## src/rtl/lsu_mem_sequencer_if.sv

```systemverilog
// Handshaked data-memory bus between the load/store sequencer (master) and data memory (slave).
interface lsu_mem_sequencer_if;
  logic        bus_req_o;
  logic        bus_we_o;
  logic [31:0] bus_addr_o;
  logic [3:0]  bus_be_o;
  logic [31:0] bus_wdata_o;
  logic        bus_ack_i;
  logic [31:0] bus_rdata_i;

  modport master (
    output bus_req_o, bus_we_o, bus_addr_o, bus_be_o, bus_wdata_o,
    input  bus_ack_i, bus_rdata_i
  );

  modport slave (
    input  bus_req_o, bus_we_o, bus_addr_o, bus_be_o, bus_wdata_o,
    output bus_ack_i, bus_rdata_i
  );
endinterface

```

## src/rtl/lsu_mem_sequencer.sv

```systemverilog
// MEM-stage load/store sequencer: stalls the pipeline around one bus transaction,
// rejects misaligned accesses and aborts requests the bus never acknowledges.
module lsu_mem_sequencer #(
  parameter int TIMEOUT = 16
) (
  input  logic                       clk,
  input  logic                       rst,
  input  logic                       load_i,
  input  logic [2:0]                 load_type_i,
  input  logic [1:0]                 store_type_i,
  input  logic [31:0]                addr_i,
  input  logic [31:0]                wdata_i,
  output logic                       stall_o,
  output logic [31:0]                rdata_o,
  output logic                       rdata_valid_o,
  output logic                       misaligned_o,
  output logic                       timeout_o,
  lsu_mem_sequencer_if.master        bus
);
  localparam int CNT_W = (TIMEOUT < 2) ? 1 : $clog2(TIMEOUT + 1);

  localparam logic [2:0] LT_LB  = 3'b001;
  localparam logic [2:0] LT_LH  = 3'b010;
  localparam logic [2:0] LT_LBU = 3'b011;
  localparam logic [2:0] LT_LHU = 3'b100;
  localparam logic [1:0] ST_SB  = 2'b01;
  localparam logic [1:0] ST_SH  = 2'b10;

  typedef enum logic [1:0] {S_IDLE = 2'd0, S_REQ = 2'd1, S_DONE = 2'd2} state_t;

  state_t           r_state;
  state_t           w_state_next;
  logic [CNT_W-1:0] r_cnt;
  logic             r_we;
  logic [2:0]       r_load_type;
  logic [1:0]       r_off;
  logic [31:0]      r_bus_addr;
  logic [3:0]       r_be;
  logic [31:0]      r_wdata;
  logic [31:0]      r_rdata;
  logic             r_rdata_valid;
  logic             r_misaligned;
  logic             r_timeout;

  logic             w_is_store;
  logic             w_access;
  logic             w_misaligned;
  logic             w_accept;
  logic             w_expired;
  logic             w_stall;
  logic             w_bus_req;
  logic [3:0]       w_be;
  logic [31:0]      w_wdata;
  logic [31:0]      w_lane;
  logic [31:0]      w_load_data;

  // A store always takes precedence over a simultaneous load.
  assign w_is_store = (store_type_i != 2'b00);
  assign w_access   = w_is_store | load_i;

  always_comb begin
    w_misaligned = 1'b0;
    if (w_is_store) begin
      w_misaligned = (store_type_i == ST_SH) & addr_i[0];
    end else if (load_i) begin
      case (load_type_i)
        LT_LB, LT_LBU: w_misaligned = 1'b0;
        LT_LH, LT_LHU: w_misaligned = addr_i[0];
        default:       w_misaligned = (addr_i[1:0] != 2'b00);
      endcase
    end
  end

  assign w_accept  = (r_state == S_IDLE) & w_access & ~w_misaligned;
  assign w_expired = (TIMEOUT != 0) && (r_cnt == CNT_W'(TIMEOUT - 1));

  always_comb begin
    w_be    = 4'b1111;
    w_wdata = wdata_i;
    case (store_type_i)
      ST_SB: begin
        w_be    = 4'b0001 << addr_i[1:0];
        w_wdata = {4{wdata_i[7:0]}};
      end
      ST_SH: begin
        w_be    = addr_i[1] ? 4'b1100 : 4'b0011;
        w_wdata = {2{wdata_i[15:0]}};
      end
      default: ;
    endcase
  end

  assign w_lane = bus.bus_rdata_i >> {r_off, 3'b000};

  always_comb begin
    case (r_load_type)
      LT_LB:   w_load_data = {{24{w_lane[7]}}, w_lane[7:0]};
      LT_LBU:  w_load_data = {24'h0, w_lane[7:0]};
      LT_LH:   w_load_data = {{16{w_lane[15]}}, w_lane[15:0]};
      LT_LHU:  w_load_data = {16'h0, w_lane[15:0]};
      default: w_load_data = w_lane;
    endcase
  end

  always_ff @(posedge clk) begin
    if (rst) begin
      r_state <= S_IDLE;
    end else begin
      r_state <= w_state_next;
    end
  end

  always_comb begin
    w_state_next = r_state;
    case (r_state)
      S_IDLE:  if (w_accept) w_state_next = S_REQ;
      S_REQ:   if (bus.bus_ack_i || w_expired) w_state_next = S_DONE;
      S_DONE:  w_state_next = S_IDLE;
      default: w_state_next = S_IDLE;
    endcase
  end

  always_comb begin
    w_stall   = 1'b0;
    w_bus_req = 1'b0;
    case (r_state)
      S_IDLE:  w_stall = w_accept;
      S_REQ: begin
        w_stall   = 1'b1;
        w_bus_req = 1'b1;
      end
      default: ;
    endcase
  end

  always_ff @(posedge clk) begin
    if (rst) begin
      r_cnt         <= '0;
      r_we          <= 1'b0;
      r_load_type   <= 3'b000;
      r_off         <= 2'b00;
      r_bus_addr    <= 32'h0;
      r_be          <= 4'b0000;
      r_wdata       <= 32'h0;
      r_rdata       <= 32'h0;
      r_rdata_valid <= 1'b0;
      r_misaligned  <= 1'b0;
      r_timeout     <= 1'b0;
    end else begin
      r_rdata_valid <= 1'b0;
      r_misaligned  <= 1'b0;
      r_timeout     <= 1'b0;
      case (r_state)
        S_IDLE: begin
          r_cnt   <= '0;
          r_rdata <= 32'h0;
          if (w_access && w_misaligned) r_misaligned <= 1'b1;
          if (w_accept) begin
            r_we        <= w_is_store;
            r_load_type <= load_type_i;
            r_off       <= addr_i[1:0];
            r_bus_addr  <= {addr_i[31:2], 2'b00};
            r_be        <= w_be;
            r_wdata     <= w_wdata;
          end
        end
        S_REQ: begin
          r_cnt <= r_cnt + 1'b1;
          if (bus.bus_ack_i) begin
            r_rdata       <= r_we ? 32'h0 : w_load_data;
            r_rdata_valid <= ~r_we;
          end else if (w_expired) begin
            r_timeout <= 1'b1;
            r_rdata   <= 32'h0;
          end
        end
        default: begin
          r_cnt   <= '0;
          r_rdata <= 32'h0;
        end
      endcase
    end
  end

  assign stall_o         = w_stall;
  assign rdata_o         = r_rdata;
  assign rdata_valid_o   = r_rdata_valid;
  assign misaligned_o    = r_misaligned;
  assign timeout_o       = r_timeout;
  assign bus.bus_req_o   = w_bus_req;
  assign bus.bus_we_o    = r_we;
  assign bus.bus_addr_o  = r_bus_addr;
  assign bus.bus_be_o    = r_be;
  assign bus.bus_wdata_o = r_wdata;
endmodule
```

## src/flat_wrapper.sv

```systemverilog
// flat-port wrapper written by rule: the top's interface ports become plain ports
module lsu_mem_sequencer_flat 
#(
  parameter int TIMEOUT = 16
)
  (clk, rst, load_i, load_type_i, store_type_i, addr_i, wdata_i, stall_o, rdata_o, rdata_valid_o, misaligned_o, timeout_o, bus_bus_req_o, bus_bus_we_o, bus_bus_addr_o, bus_bus_be_o, bus_bus_wdata_o, bus_bus_ack_i, bus_bus_rdata_i);
  lsu_mem_sequencer_if bus_i ();
  input  logic clk;
  input  logic rst;
  input  logic load_i;
  input  logic [2:0] load_type_i;
  input  logic [1:0] store_type_i;
  input  logic [31:0] addr_i;
  input  logic [31:0] wdata_i;
  output logic stall_o;
  output logic [31:0] rdata_o;
  output logic rdata_valid_o;
  output logic misaligned_o;
  output logic timeout_o;
  output wire logic [$bits(bus_i.bus_req_o)-1:0] bus_bus_req_o;
  output wire logic [$bits(bus_i.bus_we_o)-1:0] bus_bus_we_o;
  output wire logic [$bits(bus_i.bus_addr_o)-1:0] bus_bus_addr_o;
  output wire logic [$bits(bus_i.bus_be_o)-1:0] bus_bus_be_o;
  output wire logic [$bits(bus_i.bus_wdata_o)-1:0] bus_bus_wdata_o;
  input wire logic [$bits(bus_i.bus_ack_i)-1:0] bus_bus_ack_i;
  input wire logic [$bits(bus_i.bus_rdata_i)-1:0] bus_bus_rdata_i;
  assign bus_bus_req_o = bus_i.bus_req_o;
  assign bus_bus_we_o = bus_i.bus_we_o;
  assign bus_bus_addr_o = bus_i.bus_addr_o;
  assign bus_bus_be_o = bus_i.bus_be_o;
  assign bus_bus_wdata_o = bus_i.bus_wdata_o;
  assign bus_i.bus_ack_i = bus_bus_ack_i;
  assign bus_i.bus_rdata_i = bus_bus_rdata_i;
  lsu_mem_sequencer #(.TIMEOUT(TIMEOUT)) u_core (.clk(clk), .rst(rst), .load_i(load_i), .load_type_i(load_type_i), .store_type_i(store_type_i), .addr_i(addr_i), .wdata_i(wdata_i), .stall_o(stall_o), .rdata_o(rdata_o), .rdata_valid_o(rdata_valid_o), .misaligned_o(misaligned_o), .timeout_o(timeout_o), .bus(bus_i));
endmodule
```

## config.mk

```make
export PLATFORM = ihp-sg13g2
export DESIGN_NAME = lsu_mem_sequencer_flat
export DESIGN_NICKNAME = d
export VERILOG_FILES = /design/src/rtl/lsu_mem_sequencer_if.sv /design/src/rtl/lsu_mem_sequencer.sv /design/src/flat_wrapper.sv
export SDC_FILE = /design/constraint.sdc
export NUM_CORES = 1
export LEC_CHECK = 0
export BUFFER_PORTS_ARGS = -buffer_cell sg13g2_buf_2
export CAP_MARGIN = 30
export CORE_MARGIN = 30
export CORE_UTILIZATION = 31
export DETAILED_ROUTE_END_ITERATION = 7
export PLACE_DENSITY = 0.51
export SYNTH_ARGS = -nofsm -noshare
export SYNTH_HDL_FRONTEND = slang
export SYNTH_SLANG_ARGS = --single-unit
export TNS_END_PERCENT = 1
```

## constraint.sdc

```tcl
create_clock -name clk -period 3.8 [get_ports clk]
set_clock_uncertainty 0.15 [all_clocks]
set_input_delay 0.19 -clock clk [delete_from_list [all_inputs] [get_ports clk]]
set_output_delay 0.19 -clock clk [all_outputs]
set_load 0.01 [all_outputs]
```

==> impl_metrics.toml <==
[placed_design]
hpwl_mm = 27.03
pre_cts_ws_ns = 1.806
port_buffers = 208
gp_congestion = 0.5747

[floorplan]
core_sq_um = 34760
n_tap_cell = 0
rows = 49
initial_utilization_pct = 31.57
dieWidth_um = 248.2
die_area_sq_um = 61580
die_h_um = 248.2
ios = 211

[synth]
yosysMostFrequentCell = "dfrbpq_1"
synth_area_sq_um = 10980
synthCells = 667
synthTopCellsByCount = "dfrbpq_1, a21oi_1, o21ai_1, nand3_1, nor3_1"
synth_seq_cells = 114
synth_cell_types = 31
synth_seq_area_share_pct = 50.89
synthTopCellsByArea = "dfrbpq_1, a21oi_1, o21ai_1"
synth_warnings = 1
synth_top_area_share_pct = 50.89
synth_comb_area_leader = "compound AO/OA/AOI/OAI gates"
synth_simple_gate_area_share_pct = 16.65
synth_top_cell_by_area = "dfrbpq_1"
synth_compound_area_share_pct = 20.24
synth-xor-area-share_pct = 0.7936
avgSynthCellArea_sq_um = 16.45
ys.flop_type = "dfrbpq_1"
synth_mux_area_share_pct = 4.133

[power_and_ir_drop]
peakVddDrop_uv = 6152
power.leakage_uw = 1.247
report.power.total_uw = 4073
power_density_nw_per_um2 = 245.5

[worst_setup_path]
path_max_fanout = 7
startpoint_type = "flop"
reg2reg_to = "u_core.bus.bus_we_o$_SDFFE_PP0P_"
r2r_cells = 8
critPathArrivalTime_ns = 1.84
required_ns = 3.46
cpMaxStageDelayCell = "a21oi_1"
critPathMaxStageDelay_ns = 0.26
cp-end-kind = "output pin"
crit_chain = "nor2_1 > nand3_1 > a21oi_1 > buf_1 > buf_1 > nor2_1 > nand2b_1 > buf_2"
crit_type = "flop to output pin"
r2r_setup_slack_ns = 1.67
crit_start = "u_core.r_state[1]$_SDFFE_PP0P_"
r2r-start = "u_core.r_state[1]$_SDFFE_PP0P_"

[drt]
ant_nets = 0
drcViolationCount = 0
metal3WireLength_mm = 15.78
wl_metal4_um = 950
detail_route.wl_per_cell_um = 29.72
first_pass_iters = 4
drt-initial-drc-count = 351
totalWireLength_mm = 34.18
vias_per_cell = 5.481
vias = 6303
wl_metal2_mm = 17.45

[sta]
drv_fanout = 1
holdWs_ns = 0.02426
tns_ns = 0
slew_viol_final = 0
fin_crit_sh_pct = 57.33
finalCriticalPeriod_ns = 2.179
finalSetupViolCount = 0
rsz0062_at_grt = "no"
tightestPinTransition_ns = 0.4394
final-hold-violation-count = 0
fmax_ghz = 0.4590
relSlewSlack_pct = 82.48
final.setup.worst_slack_ns = 1.621

[final_layout]
layout.nets = 1243
drive_above_1_share_pct = 22.78
nFillCells = 2101
n_antenna_cell = 0
final_core_util_pct = 47.73
area_growth_pct = 51.18

[grt]
grt_antenna_before_repair = 0
grt_max_degree = 17
overflow = 0
grt_pass1_wl_mm = 50.41
grt.total_usage_pct = 7.325
grt_pass1_vias = 6867

[hold_path]
holdPathStages = 5
hp-start = "bus_bus_rdata_i[9]"
worstHoldEndpoint = "u_core.rdata_o[1]$_SDFFE_PP0P_"
hold_path_class = "primary input to flop"

[clocking]
clock_path_buffers = 3
clkTransAtPathRegs_ns = 0.02
numCtsBuffers = 49
postCtsSetupBuffers = 0
insertion_delay_ns = 0.37
cts_root_buf = "buf_8"
cts_tree = "done"
htreeDepth = 5
cts.sinks = 114

[status]
violations = "max-fanout violations"
outcome = "finished with violations"

[flow_run]
maxCapViolCount = 0
critical path: cells and delay by family, from the launching register on:
kind | cells | cell delay, ns
AND/OR/NAND/NOR | 4 | 0.56
AO/OA/AOI/OAI | 1 | 0.26
buffers and inverters | 3 | 0.48
flip-flops | 1 | 0.18
worst max path at each step:
stage,endpoint
2_1_floorplan,u_core.rdata_o[24]$_SDFFE_PP0P_
3_3_place_gp,u_core.bus.bus_addr_o[17]$_SDFFE_PP0P_
3_5_place_dp,u_core.bus.bus_addr_o[17]$_SDFFE_PP0P_
4_1_cts,stall_o
5_1_grt,stall_o
6_report,stall_o
metrics by stage:
step | cells | area [sq um]
final | 1150 | 16590
after global routing | 1150 | 16590
after CTS | 1150 | 16590
after detailed placement | 1001 | 13610
after global placement | 1001 | 13610
after floorplan | 781 | 11800
state kept, by name (all words and copies together) (netlist names):
| register | flops |
|---|---|
| u_core.bus.bus_be_o | 4 |
| u_core.r_state | 2 |
| u_core.rdata_valid_o | 1 |
| u_core.r_load_type | 3 |
| u_core.bus.bus_wdata_o | 32 |
| u_core.timeout_o | 1 |
| u_core.bus.bus_addr_o | 30 |
| u_core.misaligned_o | 1 |
| u_core.r_cnt | 5 |
| u_core.r_off | 2 |
| u_core.bus.bus_we_o | 1 |
| u_core.rdata_o | 32 |
logic make-up after synthesis:
logic type / after synthesis
AOI/OAI and AO/OA: 225
xor gates and xnor gates: 6
buffers and inverters: 88
DFF: 114
muxes: 25
other: 2
and+or+nand+nor: 207
routing by layer:
layer / GRT usage [%] / share of wire [%] / up-vias
Metal1: - / - / 3301
Metal2: 17.51 / 51 / 2902
Metal3: 12.19 / 46 / 100
Metal4: 0.1617 / 2.8 / 0
Metal5: 0 / 0 / -
cells in the final DEF, fill, tap and decap left out, types with 2 or more instances in the layout:
cell	count
buf_2	208
dfrbpq_1	114
tiehi	114
a21oi_1	90
dlygate4sd3_1	86
buf_1	85
o21ai_1	80
nand3_1	59
nor3_1	33
buf_8	33
inv_1	28
a22oi_1	28
nand2_1	27
nor2_1	26
mux2_1	25
nand2b_1	22
nor2b_1	21
a221oi_1	18
buf_16	16
and2_1	9
a21o_1	9
xnor2_1	3
xor2_1	3
nor4_1	3
nor3_2	2
tielo	2
power by group:
group	switching, uW	internal (uW)
logic	285	240
clock network	502	1260
registers	37.0	1750
repair_timing:
item	CTS	global route
hold buffers	86	0
resized for setup	0	0
endpoints found under the hold margin	89	0
cell type report:
cell class / count / area [sq um] / area share [%]
clock buffer: 49 / 1504 / 9.065
inverter: 15 / 87.09 / 0.5249
sequential: 114 / 5585 / 33.66
multi-input combinational: 463 / 4590 / 27.67
clock inverter: 14 / 76.20 / 0.4593
timing repair buffer: 379 / 3908 / 23.55
tie: 116 / 841.9 / 5.074
(Power assumes the default switching activity.)
